**src/rtl/ram_bank_pipe_if.sv**
```systemverilog
// ram_bank_pipe_if: request/response bundle of one RAM bank (master = requester, slave = bank)
interface ram_bank_pipe_if #(
  parameter int ADDR_BIT = 3,
  parameter int DATA_BIT = 16
);
  localparam int BE = DATA_BIT / 8;
  logic                en;
  logic                clr;
  logic                we;
  logic [BE-1:0]       be;
  logic [ADDR_BIT-1:0] addr_w;
  logic [DATA_BIT-1:0] d_w;
  logic                re;
  logic [ADDR_BIT-1:0] addr_r;
  logic [DATA_BIT-1:0] d_r;
  logic                d_r_valid;
  logic                d_r_init;
  logic                rd_err;
  logic                wr_err;
  modport master (
    output en, clr, we, be, addr_w, d_w, re, addr_r,
    input  d_r, d_r_valid, d_r_init, rd_err, wr_err
  );
  modport slave (
    input  en, clr, we, be, addr_w, d_w, re, addr_r,
    output d_r, d_r_valid, d_r_init, rd_err, wr_err
  );
endinterface

```
**src/rtl/ram_bank_pipe.sv**
```systemverilog
// ram_bank_pipe: byte-enabled RAM bank with written-flag tracking, write-first collision and 1/2-cycle read pipe
module ram_bank_pipe #(
  parameter int ADDR_BIT   = 3,
  parameter int DATA_BIT   = 16,
  parameter int MEM_HEIGHT = 8,
  parameter int RD_LAT     = 1
) (
  input logic clk,
  input logic rst_n,
  ram_bank_pipe_if.slave bus
);
  localparam int BE = DATA_BIT / 8;
  localparam logic [ADDR_BIT:0] HEIGHT = (ADDR_BIT + 1)'(MEM_HEIGHT);
  logic [DATA_BIT-1:0]   mem [MEM_HEIGHT];
  logic [MEM_HEIGHT-1:0] flags_q, flags_d, wmask;
  logic                  w_in, r_in, wr_ok, rd_ok, hit, rd_init;
  logic [DATA_BIT-1:0]   old_w, rd_d;
  logic                  v1_q, init1_q, err1_q, wr_err_q;
  logic [DATA_BIT-1:0]   d1_q;
  assign w_in  = {1'b0, bus.addr_w} < HEIGHT;
  assign r_in  = {1'b0, bus.addr_r} < HEIGHT;
  assign wr_ok = bus.en && bus.we && w_in;
  assign rd_ok = bus.en && bus.re;
  assign hit   = wr_ok && r_in && bus.addr_w == bus.addr_r && |bus.be;
  // Unwritten entries read as zero so uninitialised RAM never leaks out
  always_comb begin
    old_w = (r_in && flags_q[bus.addr_r]) ? mem[bus.addr_r] : '0;
    rd_d  = old_w;
    for (int i = 0; i < BE; i++)
      if (hit && bus.be[i]) rd_d[8*i +: 8] = bus.d_w[8*i +: 8];
    rd_init = r_in && (flags_q[bus.addr_r] || hit);
    wmask   = (wr_ok && |bus.be) ? MEM_HEIGHT'(1) << bus.addr_w : '0;
    flags_d = (bus.clr ? '0 : flags_q) | wmask;
  end
  always_ff @(posedge clk)
    for (int i = 0; i < BE; i++)
      if (wr_ok && bus.be[i]) mem[bus.addr_w][8*i +: 8] <= bus.d_w[8*i +: 8];
  always_ff @(posedge clk or negedge rst_n)
    if (!rst_n) begin
      flags_q  <= '0;
      wr_err_q <= 1'b0;
      v1_q     <= 1'b0;
      init1_q  <= 1'b0;
      err1_q   <= 1'b0;
      d1_q     <= '0;
    end else begin
      flags_q  <= flags_d;
      wr_err_q <= bus.en && bus.we && !w_in;
      v1_q     <= rd_ok;
      init1_q  <= rd_ok && rd_init;
      err1_q   <= rd_ok && !r_in;
      if (rd_ok) d1_q <= rd_d;
    end
  assign bus.wr_err = wr_err_q;
  generate
    if (RD_LAT == 2) begin : g_lat2
      logic                v2_q, init2_q, err2_q;
      logic [DATA_BIT-1:0] d2_q;
      always_ff @(posedge clk or negedge rst_n)
        if (!rst_n) begin
          v2_q    <= 1'b0;
          init2_q <= 1'b0;
          err2_q  <= 1'b0;
          d2_q    <= '0;
        end else begin
          v2_q    <= v1_q;
          init2_q <= init1_q;
          err2_q  <= err1_q;
          if (v1_q) d2_q <= d1_q;
        end
      assign bus.d_r       = d2_q;
      assign bus.d_r_valid = v2_q;
      assign bus.d_r_init  = init2_q;
      assign bus.rd_err    = err2_q;
    end else begin : g_lat1
      assign bus.d_r       = d1_q;
      assign bus.d_r_valid = v1_q;
      assign bus.d_r_init  = init1_q;
      assign bus.rd_err    = err1_q;
    end
  endgenerate
endmodule

```
**src/flat_wrapper.sv**
```systemverilog
// flat-port wrapper written by rule: the top's interface ports become plain ports
module ram_bank_pipe_flat 
#(
  parameter int ADDR_BIT   = 3,
  parameter int DATA_BIT   = 16,
  parameter int MEM_HEIGHT = 8,
  parameter int RD_LAT     = 1
)
  (clk, rst_n, bus_en, bus_clr, bus_we, bus_be, bus_addr_w, bus_d_w, bus_re, bus_addr_r, bus_d_r, bus_d_r_valid, bus_d_r_init, bus_rd_err, bus_wr_err);
  ram_bank_pipe_if #(.ADDR_BIT(ADDR_BIT), .DATA_BIT(DATA_BIT)) bus_i ();
  input logic clk;
  input logic rst_n;
  input wire logic [$bits(bus_i.en)-1:0] bus_en;
  input wire logic [$bits(bus_i.clr)-1:0] bus_clr;
  input wire logic [$bits(bus_i.we)-1:0] bus_we;
  input wire logic [$bits(bus_i.be)-1:0] bus_be;
  input wire logic [$bits(bus_i.addr_w)-1:0] bus_addr_w;
  input wire logic [$bits(bus_i.d_w)-1:0] bus_d_w;
  input wire logic [$bits(bus_i.re)-1:0] bus_re;
  input wire logic [$bits(bus_i.addr_r)-1:0] bus_addr_r;
  output wire logic [$bits(bus_i.d_r)-1:0] bus_d_r;
  output wire logic [$bits(bus_i.d_r_valid)-1:0] bus_d_r_valid;
  output wire logic [$bits(bus_i.d_r_init)-1:0] bus_d_r_init;
  output wire logic [$bits(bus_i.rd_err)-1:0] bus_rd_err;
  output wire logic [$bits(bus_i.wr_err)-1:0] bus_wr_err;
  assign bus_i.en = bus_en;
  assign bus_i.clr = bus_clr;
  assign bus_i.we = bus_we;
  assign bus_i.be = bus_be;
  assign bus_i.addr_w = bus_addr_w;
  assign bus_i.d_w = bus_d_w;
  assign bus_i.re = bus_re;
  assign bus_i.addr_r = bus_addr_r;
  assign bus_d_r = bus_i.d_r;
  assign bus_d_r_valid = bus_i.d_r_valid;
  assign bus_d_r_init = bus_i.d_r_init;
  assign bus_rd_err = bus_i.rd_err;
  assign bus_wr_err = bus_i.wr_err;
  ram_bank_pipe #(.ADDR_BIT(ADDR_BIT), .DATA_BIT(DATA_BIT), .MEM_HEIGHT(MEM_HEIGHT), .RD_LAT(RD_LAT)) u_core (.clk(clk), .rst_n(rst_n), .bus(bus_i));
endmodule
```
**config.mk**
```make
export PLATFORM = ihp-sg13g2
export DESIGN_NAME = ram_bank_pipe_flat
export DESIGN_NICKNAME = d
export VERILOG_FILES = /design/src/rtl/ram_bank_pipe_if.sv /design/src/rtl/ram_bank_pipe.sv /design/src/flat_wrapper.sv
export SDC_FILE = /design/constraint.sdc
export NUM_CORES = 1
export LEC_CHECK = 0
export BUFFER_PORTS_ARGS = -buffer_cell sg13g2_buf_4
export CORE_MARGIN = 22
export CORE_UTILIZATION = 31
export CTS_BUF_LIST = sg13g2_buf_4
export DETAILED_ROUTE_END_ITERATION = 10
export GPL_TIMING_DRIVEN = 0
export SYNTH_ARGS = -nofsm -noshare
export SYNTH_HDL_FRONTEND = slang
export SYNTH_SLANG_ARGS = --single-unit
export TNS_END_PERCENT = 20
```
**constraint.sdc**
```tcl
create_clock -name clk -period 2.65 [get_ports clk]
set_input_delay 0.1325 -clock clk [delete_from_list [all_inputs] [get_ports clk]]
set_output_delay 0.1325 -clock clk [all_outputs]
set_load 0.05 [all_outputs]
```
==> results of run 1 <==
[registers in the layout (all words and copies together) (netlist names)]
signal / flops
u_core.bus.d_r_init: 1
u_core.mem: 128
u_core.flags_q: 8
u_core.bus.d_r_valid: 1
u_core.bus.d_r: 16
[repair_timing]
item | CTS | global route
hold buffers | 11 | 0
setup buffers | 0 | 0
endpoints found under the hold margin | 11 | 0
[power groups by stage]
stage / sequential, mW / combinational (mW) / clock (mW)
2_1_floorplan: 3.78 / 0.442 / 0
3_3_place_gp: 3.81 / 0.544 / 0
3_5_place_dp: 3.81 / 0.575 / 0
4_1_cts: 3.78 / 0.591 / 1.28
5_1_grt: 3.80 / 0.641 / 1.39
6_report: 3.78 / 0.590 / 1.29
[area by class of cell]
cell class,instances,area (sq um)
plain buffers,57,549.8
clock buffers,49,711.2
inverters,1,10.89
tie cells,130,943.5
flip-flops and latches,154,7544
multi-input cells,296,4937
repair buffers,89,927.2
fillers,2554,26180
clock inverters,6,32.66
[cell usage in the layout, fill, tap and decap left out, drive strengths merged]
cell type	netlist	layout
buf	57	184
dfrbpq	154	154
mux2	132	132
tiehi	1	128
mux4	33	33
nor2b	24	24
a21oi	17	17
and2	16	16
a22oi	16	16
o21ai	16	16
dlygate4sd3	0	11
nor3	9	9
or3	8	8
nor2	7	7
inv	1	7
nor4	4	4
nand2	3	3
xor2	3	3
nand2b	2	2
nand4	2	2
nand3	2	2
nand3b	2	2
tielo	1	2
[cells by family (layout without fill, tap and decap cells)]
logic type / Yosys count / count (layout) / synth area share
other cells: 2 / 130 / 0.001112
compound gates: 49 / 49 / 0.03623
mux: 165 / 165 / 0.2798
xor+xnor: 3 / 3 / 0.003335
buf+inv: 58 / 202 / 0.04294
flops: 154 / 154 / 0.5778
simple gates: 79 / 79 / 0.05879
[worst max-delay path: cells and delay by family]
family          cells  cell delay [ns]
xor+xnor            1             0.20
simple gates        2             0.47
buf+inv             5             1.11
compound gates      1             0.07
[stage by stage]
step / std cells / area, sq um / hold slack, ns
after global routing: 782 / 15660 / 0.003213
after CTS: 782 / 15660 / 0.02081
after global placement: 663 / 14350 / 0.3081
final: 782 / 15660 / 0.02483
after detailed placement: 716 / 14730 / 0.3097
after floorplan: 638 / 13990 / 0.2295
[routing by layer]
| layer | vias up | routed length [um] |
|---|---|---|
| Metal5 | - | 0 |
| Metal4 | 0 | 705 |
| Metal3 | 75 | 13480 |
| Metal2 | 2251 | 13530 |
| Metal1 | 2415 | - |
[worst max path at each step]
stage	slack (ns)	from	cells after the start	to
after global placement	1.30	bus_en	7	u_core.bus.d_r[6]
after global routing	0.91	bus_addr_r[2]	9	u_core.bus.d_r[10]
after detailed placement	0.95	bus_en	11	u_core.bus.d_r[10]
after CTS	0.97	bus_addr_r[2]	9	u_core.bus.d_r[10]
final	0.93	bus_addr_r[2]	9	u_core.bus.d_r[10]
after floorplan	1.62	bus_addr_w[2]	6	u_core.bus.d_r[0]
==> impl_metrics.csv, run 1 <==
group,metric,value,unit
power,seq_power_share,0.668,
floorplanning,core_area,0.04184,sq mm
setup_path,cp.required,2.92,ns
layout,nets,808,
power,p_leak,1724,nW
sta,finalClockSkew,0.01003,ns
power,switching_share,0.1696,
run,drv_cap,0,
floorplanning,nWellTaps,0,
routing,vias,4741,
power,total_power,5.654,mW
grt,gr-total-overflow,0,
logic_synthesis,synth-seq-cells,154,
logic_synthesis,ys.warnings.count,1,
power,netSwitchingPower,0.9591,mW
logic_synthesis,postSynthAreaPerCell,25.60,sq um
grt,metal2_usage,0.1387,
setup_path,r2r_cells,5,
min_path,min_from,"bus_d_w[1]",
logic_synthesis,ys_types,27,
setup_path,cp_max_fo,8,
floorplanning,dieArea,0.06211,sq mm
logic_synthesis,syn_inst,510,
logic_synthesis,synth_top_area_cell,"dfrbpq_1",
routing,drt_first_pass_iters,4,
sta,drv_slew,0,
clock_tree,numClockSinks,154,
min_path,min_path_type,"input pin to flip-flop",
layout,final_layout_size_suffix_gt1_frac,0.1266,
grt,grt_pass1_vias,5198,
sta,final.setup.worst_slack,0.9300,ns
sta,worst_slew_pin_slew,0.4675,ns
routing,dr.first_iter.drc_count,153,
grt,grt.metal4_usage,0,
floorplanning,die_w,249.2,um
logic_synthesis,ys.flop_type,"dfrbpq_1",
sta,fmax,581.4,MHz
placed_design,detailed_place_hpwl,21130,um
setup_path,worstPathArrival,1.99,ns
power,clockPowerShare,0.228,
routing,vias_per_cell,6.063,
logic_synthesis,ys_top_cells_by_area,"dfrbpq_1 58%, mux2_1 18%, mux4_1 9.6%",
floorplanning,num_rows,54,
floorplanning,initial_core_util,0.3121,
grt,grt_max_degree,17,
grt,grtUsagemetal3,0.1056,
status,status,"complete, but fails checks",
routing,ant_nets,0,
routing,routedWlPerCell,35.44,um
placed_design,gp_congestion,0.4824,
clock_tree,cts_tree,"done",
placed_design,io_buffer_count,25,
placed_design,dp_slack,0.9548,ns
layout,areaGrowthSynthToFinish,19.91,%
routing,drc,0,
min_path,hold_depth,4,
logic_synthesis,synth-seq-area-share,0.5778,
min_path,hold-path-endpoint,"u_core.bus.d_r[1]",
setup_path,ff2ff_setup_slack,1.64,ns
sta,min_period,1.720,ns
sta,finalSetupViolCount,0,
sta,grt_setup_unrepaired,"false",
power,p_per_area,361.1,mW/mm^2
logic_synthesis,synth.most_common_cell,"dfrbpq_1",
clock_tree,cts_buffer_depth,3,
grt,grt_usage,0.06027,
routing,wirelength,27710,um
logic_synthesis,synth.top_cell.area_share,0.5778,
sta,slew-limit-headroom,0.8135,
layout,final_core_util,0.3742,
clock_tree,cts_root_buf,"buf_4",
setup_path,crit_top_cell,"buf_1",
sta,setup_tns,0,ns
grt,grt_pass1_wl,40630,um
logic_synthesis,synth_common_cells,"154 x dfrbpq_1, 132 x mux2_1, 35 x buf_1",
setup_path,crit_slowest_cell,"dlygate4sd3_1",
clock_tree,cts.repair.resized,0,
setup_path,r2r_start,"u_core.flags_q[6]",
sta,hold_viol,0,
sta,drv_fanout,1,
power,vdd_drop_max,0.005929,V
setup_path,critPathMaxStageDelay,0.40,ns
setup_path,reg2reg_to,"u_core.bus.d_r[10]",
grt,antenna_found_initial,0,
clock_tree,cts_buffers,49,
setup_path,worstPathCellList,"dlygate4sd3_1 > buf_16 > buf_1 > xor2_1 > nor4_2 > buf_1 > nand3b_1 > buf_8 > o21ai_1",
power,p_comb_frac,0.104,
status,failed_checks,"fanout limit",
setup_path,worstSetupStartpointType,"input pin",
logic_synthesis,syn_area,0.01306,sq mm
clock_tree,cts-htree-levels,5,
clock_tree,cts.clk_slew.worst_paths,0.04,ns
grt,busiest_layer,"Metal2",
clock_tree,worstSkewPairLatency,0.39,ns
sta,finalCritPeriodShare,0.6491,
layout,antenna_cells,0,
setup_path,path_class,"input pin to flip-flop",
power,p_int,4.693,mW
floorplanning,die_h,249.2,um
floorplanning,top_level_ports,50,
setup_path,endpoint_kind,"flip-flop",
Power figures use the tool's default switching activity.
==> run 2, diff against run 1 <==
--- a/config.mk
+++ b/config.mk
@@ -5,6 +5,7 @@
 export SDC_FILE = /design/constraint.sdc
 export NUM_CORES = 1
 export LEC_CHECK = 0
+export ABC_AREA = 1
 export BUFFER_PORTS_ARGS = -buffer_cell sg13g2_buf_4
 export CORE_MARGIN = 22
 export CORE_UTILIZATION = 31
==> constraint.sdc (replaced) <==
create_clock -name clk -period 1.7 [get_ports clk]
set_input_delay 0.085 -clock clk [delete_from_list [all_inputs] [get_ports clk]]
set_output_delay 0.085 -clock clk [all_outputs]
set_load 0.05 [all_outputs]
==> impl_metrics.csv, run 2 <==
group,metric,value,unit
sta,finalSetupViolCount,0,
logic_synthesis,syn_inst,885,
placed_design,gp_congestion,0.4891,
setup_path,crit_slowest_cell,"dlygate4sd3_1",
sta,whs,0.03177,ns
clock_tree,cts.clk_slew.worst_paths,0.04,ns
layout,nets,1204,
status,failed_checks,"fanout limit",
setup_path,cp_max_fo,8,
sta,setup_tns,0,ns
sta,fmax,737.4,MHz
sta,worst_slew_pin_slew,0.2871,ns
floorplanning,nWellTaps,0,
routing,vias,6512,
floorplanning,num_rows,55,
routing,routedWlPerCell,27.25,um
layout,largest_register_ffs,128,
layout,final_cell_mix,"224 x nand2_1, 192 x o21ai_1, 154 x dfrbpq_1",
clock_tree,cts-htree-levels,5,
logic_synthesis,ys_types,22,
sta,slew-limit-headroom,0.8855,
power,p_leak,1766,nW
setup_path,worstPathArrival,1.62,ns
logic_synthesis,syn_area,0.01386,sq mm
setup_path,cp.required,1.97,ns
setup_path,endpoint_kind,"flip-flop",
layout,largest_register,"u_core.mem",
clock_tree,numClockSinks,154,
sta,finalClockSkew,0.01468,ns
placed_design,detailed_place_hpwl,24980,um
power,total_power,8.996,mW
grt,grt_max_degree,17,
logic_synthesis,synth.top_cell.area_share,0.5444,
clock_tree,cts_root_buf,"buf_4",
power,vdd_drop_max,0.008547,V
routing,drt_first_pass_iters,4,
clock_tree,cts_buffer_depth,3,
logic_synthesis,synth-seq-area-share,0.5444,
logic_synthesis,ys.flop_type,"dfrbpq_1",
logic_synthesis,ys.warnings.count,1,
routing,dr.first_iter.drc_count,262,
grt,grt_pass1_vias,6753,
setup_path,path_class,"input pin to flip-flop",
floorplanning,top_level_ports,50,
logic_synthesis,synth.most_common_cell,"nand2_1",
placed_design,io_buffer_count,41,
sta,drv_slew,0,
power,p_per_area,535.8,mW/mm^2
sta,min_period,1.356,ns
logic_synthesis,ys_top_cells_by_area,"dfrbpq_1 54%, o21ai_1 13%, nand2_1 12%",
logic_synthesis,synth_top_area_cell,"dfrbpq_1",
routing,wirelength,32100,um
grt,antenna_found_initial,0,
routing,vias_per_cell,5.528,
status,status,"complete, but fails checks",
run,drv_cap,0,
routing,drc,0,
clock_tree,cts_buffers,49,
logic_synthesis,postSynthAreaPerCell,15.66,sq um
grt,grt_usage,0.06612,
grt,gr-total-overflow,0,
layout,antenna_cells,0,
grt,grt_pass1_wl,48280,um
sta,hold_viol,0,
sta,drv_fanout,1,
min_path,min_path_type,"input pin to flip-flop",
logic_synthesis,synth_common_cells,"224 x nand2_1, 192 x o21ai_1, 154 x dfrbpq_1",
clock_tree,cts_tree,"done",
clock_tree,worstSkewPairLatency,0.40,ns
floorplanning,core_area,0.04391,sq mm
setup_path,worstSetupStartpointType,"input pin",
setup_path,worstPathCellList,"buf_8 > buf_8 > buf_1 > xnor2_1 > nand4_1 > inv_2 > buf_1 > a21oi_1 > dlygate4sd3_1 > a21oi_1",
floorplanning,dieArea,0.06525,sq mm
floorplanning,die_w,255.4,um
floorplanning,initial_core_util,0.3156,
sta,finalCritPeriodShare,0.7977,
sta,grt_setup_unrepaired,"false",
logic_synthesis,synth-seq-cells,154,
floorplanning,die_h,255.4,um
setup_path,critPathMaxStageDelay,0.40,ns
layout,final_common_cell,"nand2_1",
layout,areaGrowthSynthToFinish,21.16,%
routing,ant_nets,0,
layout,final_layout_size_suffix_gt1_frac,0.1316,
## run 2: cell types whose count changed after synthesis, sizes merged, moves of 4 or more
cell | before | now
a21oi | 17 | 50
a22oi | 16 | 0
and2 | 16 | 0
inv | 1 | 47
mux2 | 132 | 0
mux4 | 33 | 0
nand2 | 3 | 240
nand2b | 2 | 50
nand3 | 2 | 28
nor2 | 7 | 50
nor2b | 24 | 3
nor4 | 4 | 0
o21ai | 16 | 192
or3 | 8 | 0
## run 2: path summary, 6_finish.rpt
kind                              startpoint                  to  slack (ns)  cells past startpoint
setup / recovery               bus_addr_r[2]  u_core.bus.d_r[15]        0.34                     10
hold / removal                       bus_clr   u_core.flags_q[0]        0.03                      4
setup reg to reg           u_core.flags_q[3]   u_core.bus.d_r[0]        0.68                      9
hold reg to reg            u_core.mem[4][12]   u_core.mem[4][12]        0.29                      2
max in group asynchronous              rst_n   u_core.bus.d_r[8]        1.29                      3
min in group asynchronous              rst_n   u_core.bus.d_r[9]        0.05                      2
## run 2: power by group
group / internal, mW / switching [mW]
clock network: 1.06 / 0.940
logic: 0.467 / 0.647
registers: 5.69 / 0.191
## run 2: routing by layer
layer,vias to the layer above,global-route usage,routed length (um)
Metal1,3475,-,-
Metal2,2908,0.1543,16180
Metal3,127,0.1142,15150
Metal4,2,0,765
Metal5,-,0,4
## run 2: timing repair
action                     4_1_cts  5_1_grt
hold endpoints to repair        16        0
hold buffers                    18        0
setup buffers                    0        0
resized for setup                0        0
setup endpoints to repair        0        0
## run 2: kinds of logic after synthesis
family                    synth area share
AOI/OAI and AO/OA                   0.1584
and+or+nand+nor                     0.2177
xor gates and xnor gates          0.003142
other                             0.001047
DFF                                 0.5444
buffers and inverters              0.07528
## run 2: final cells by class
type	count	area, sq um
flip-flops and latches	154	7544
fillers	2840	27120
plain buffers	54	776.6
multi-input cells	628	5256
inverters	47	266.7
repair buffers	110	1259
clock inverters	6	32.66
tie cells	130	943.5
clock buffers	49	711.2
## run 2: worst max-delay path, delay by kind of cell
kind	cells	cell delay, ns
AO/OA/AOI/OAI	2	0.18
XOR/XNOR	1	0.15
buffers and inverters	6	1.01
AND/OR/NAND/NOR	1	0.20
## run 2: through the flow
step	setup slack [ns]	instance area, sq um	std cells	util
6_report	0.3439	16790	1178	0.3824
5_1_grt	0.2877	16790	1178	0.3824
4_1_cts	0.3803	16790	1178	0.3824
3_5_place_dp	0.1265	15750	1105	0.3588
3_3_place_gp	0.5396	15380	1054	0.3503
2_1_floorplan	0.8477	14790	1013	-
==> run 3, diff against run 2 <==
==> constraint.sdc (replaced) <==
create_clock -name clk -period 1.2 [get_ports clk]
set_input_delay 0.06 -clock clk [delete_from_list [all_inputs] [get_ports clk]]
set_output_delay 0.06 -clock clk [all_outputs]
set_load 0.05 [all_outputs]
==> impl_metrics.csv, run 3 (same netlist as run 2, synthesis figures left out) <==
group,metric,value,unit
floorplanning,initial_core_util,0.3156,
setup_path,crit_slowest_cell,"buf_1",
setup_path,cp_max_fo,8,
placed_design,detailed_place_hpwl,24980,um
grt,antenna_found_initial,0,
layout,final_common_cell,"nand2_1",
routing,ant_nets,0,
routing,dr.first_iter.drc_count,274,
routing,vias,6524,
sta,grt_setup_unrepaired,"false",
power,p_leak,1764,nW
sta,setup_tns,0,ns
sta,hold_viol,0,
routing,routedWlPerCell,27.25,um
layout,final_design_area_no_fill,0.01682,sq mm
clock_tree,numClockSinks,154,
setup_path,worstPathCellList,"buf_8 > buf_4 > buf_1 > buf_2 > buf_1 > o21ai_1 > o21ai_1 > nand2_1 > nand2_1 > nand2_1 > a21oi_1",
layout,final_core_util,0.3832,
setup_path,worstSetupStartpointType,"input pin",
layout,final_cell_mix,"224 x nand2_1, 192 x o21ai_1, 154 x dfrbpq_1",
layout,fillCellCount,2842,
min_path,min_path_type,"input pin to flip-flop",
floorplanning,nWellTaps,0,
layout,areaGrowthSynthToFinish,21.41,%
setup_path,crit_buf_inv,5,
placed_design,io_buffer_count,41,
grt,gr-total-overflow,0,
layout,nets,1206,
setup_path,crit_top_cell,"nand2_1",
clock_tree,cts_root_buf,"buf_4",
grt,grt_max_degree,17,
sta,final.setup.worst_slack,0.09611,ns
sta,finalClockSkew,0.01700,ns
status,status,"complete, but fails checks",
floorplanning,core_area,0.04391,sq mm
clock_tree,cts_buffer_depth,3,
placed_design,place_area,0.01575,sq mm
routing,drt_first_pass_iters,4,
placed_design,dp_slack,-0.3485,ns
floorplanning,num_rows,55,
layout,largest_register,"u_core.mem",
setup_path,endpoint_kind,"flip-flop",
power,total_power,12.74,mW
grt,grt_pass1_wl,48340,um
sta,min_period,1.104,ns
power,p_per_area,757.3,mW/mm^2
run,drv_cap,0,
floorplanning,die_h,255.4,um
floorplanning,top_level_ports,50,
clock_tree,cts_tree,"done",
layout,antenna_cells,0,
sta,drv_slew,0,
layout,final_layout_size_suffix_gt1_frac,0.1331,
status,failed_checks,"fanout limit",
setup_path,critPathTopFamily,"buffers and inverters",
sta,whs,0.04601,ns
sta,worst_slew_pin_slew,0.2867,ns
power,vdd_drop_max,0.01211,V
clock_tree,worstSkewPairLatency,0.40,ns
sta,slew-limit-headroom,0.8857,
setup_path,cp.required,1.46,ns
setup_path,path_class,"input pin to flip-flop",
sta,finalCritPeriodShare,0.9199,
routing,wirelength,32160,um
setup_path,worstPathArrival,1.37,ns
setup_path,critPathMaxStageDelay,0.26,ns
layout,largest_register_ffs,128,
sta,fmax,905.9,MHz
placed_design,dp_cells,1105,
routing,vias_per_cell,5.529,
sta,drv_fanout,1,
clock_tree,cts_buffers,49,
grt,grt_usage,0.06622,
clock_tree,cts.clk_slew.worst_paths,0.04,ns
sta,finalSetupViolCount,0,
placed_design,gp_congestion,0.4891,
floorplanning,dieArea,0.06525,sq mm
layout,final_cells,1180,
grt,grt_pass1_vias,6757,
routing,drc,0,
clock_tree,cts-htree-levels,5,
floorplanning,die_w,255.4,um
==> run 3: final timing paths <==
kind | startpoint | end | slack, ns | depth (start not counted)
min in group asynchronous | rst_n | u_core.bus.d_r[9] | 0.40 | 3
worst min register to register | u_core.mem[4][12] | u_core.mem[4][12] | 0.29 | 2
max in group asynchronous | rst_n | u_core.bus.d_r[4] | 0.45 | 4
worst max register to register | u_core.flags_q[3] | u_core.bus.d_r[0] | 0.19 | 9
worst max-delay path | bus_addr_r[0] | u_core.bus.d_r[12] | 0.1 | 11
worst min-delay path | bus_addr_w[2] | u_core.mem[1][12] | 0.05 | 5
==> run 3: area by class of cell <==
| class | count | area, sq um | share of cell area |
|---|---|---|---|
| sequential | 154 | 7544 | 0.4484 |
| multi-input combinational | 628 | 5256 | 0.3124 |
| timing repair buffer | 112 | 1294 | 0.07689 |
| tie | 130 | 943.5 | 0.05608 |
| buffer | 54 | 776.6 | 0.04616 |
| clock buffer | 49 | 711.2 | 0.04227 |
| inverter | 47 | 266.7 | 0.01585 |
| clock inverter | 6 | 32.66 | 0.001941 |
==> run 3: power by group <==
| part | internal [mW] | switching, mW |
|---|---|---|
| combinational | 0.666 | 0.915 |
| sequential | 8.06 | 0.271 |
| clock | 1.51 | 1.33 |
==> run 3: worst reg2reg max path: stages, from the launching register on <==
cell,delay (ns)
dfrbpq_1,0.19
inv_1,0.03
nand2_1,0.05
nand3_1,0.09
nand3_1,0.06
nand2_1,0.10
nor2b_1,0.08
buf_4,0.14
nand2_1,0.07
a21oi_1,0.08
==> run 3: routing by layer <==
metal	vias up	global-route usage	wire [um]	part of all wire
Metal1	3480	-	-	-
Metal2	2898	0.1547	15920	0.49
Metal3	140	0.1142	15110	0.47
Metal4	6	0	1050	0.033
Metal5	-	0	81	0.0025
==> run 3: timing repair <==
item / CTS / global route
hold buffers: 19 / 1
gates resized for setup: 0 / 3
setup buffers: 0 / 0
endpoints found under the setup margin: 0 / 12
endpoints found under the hold margin: 28 / 1
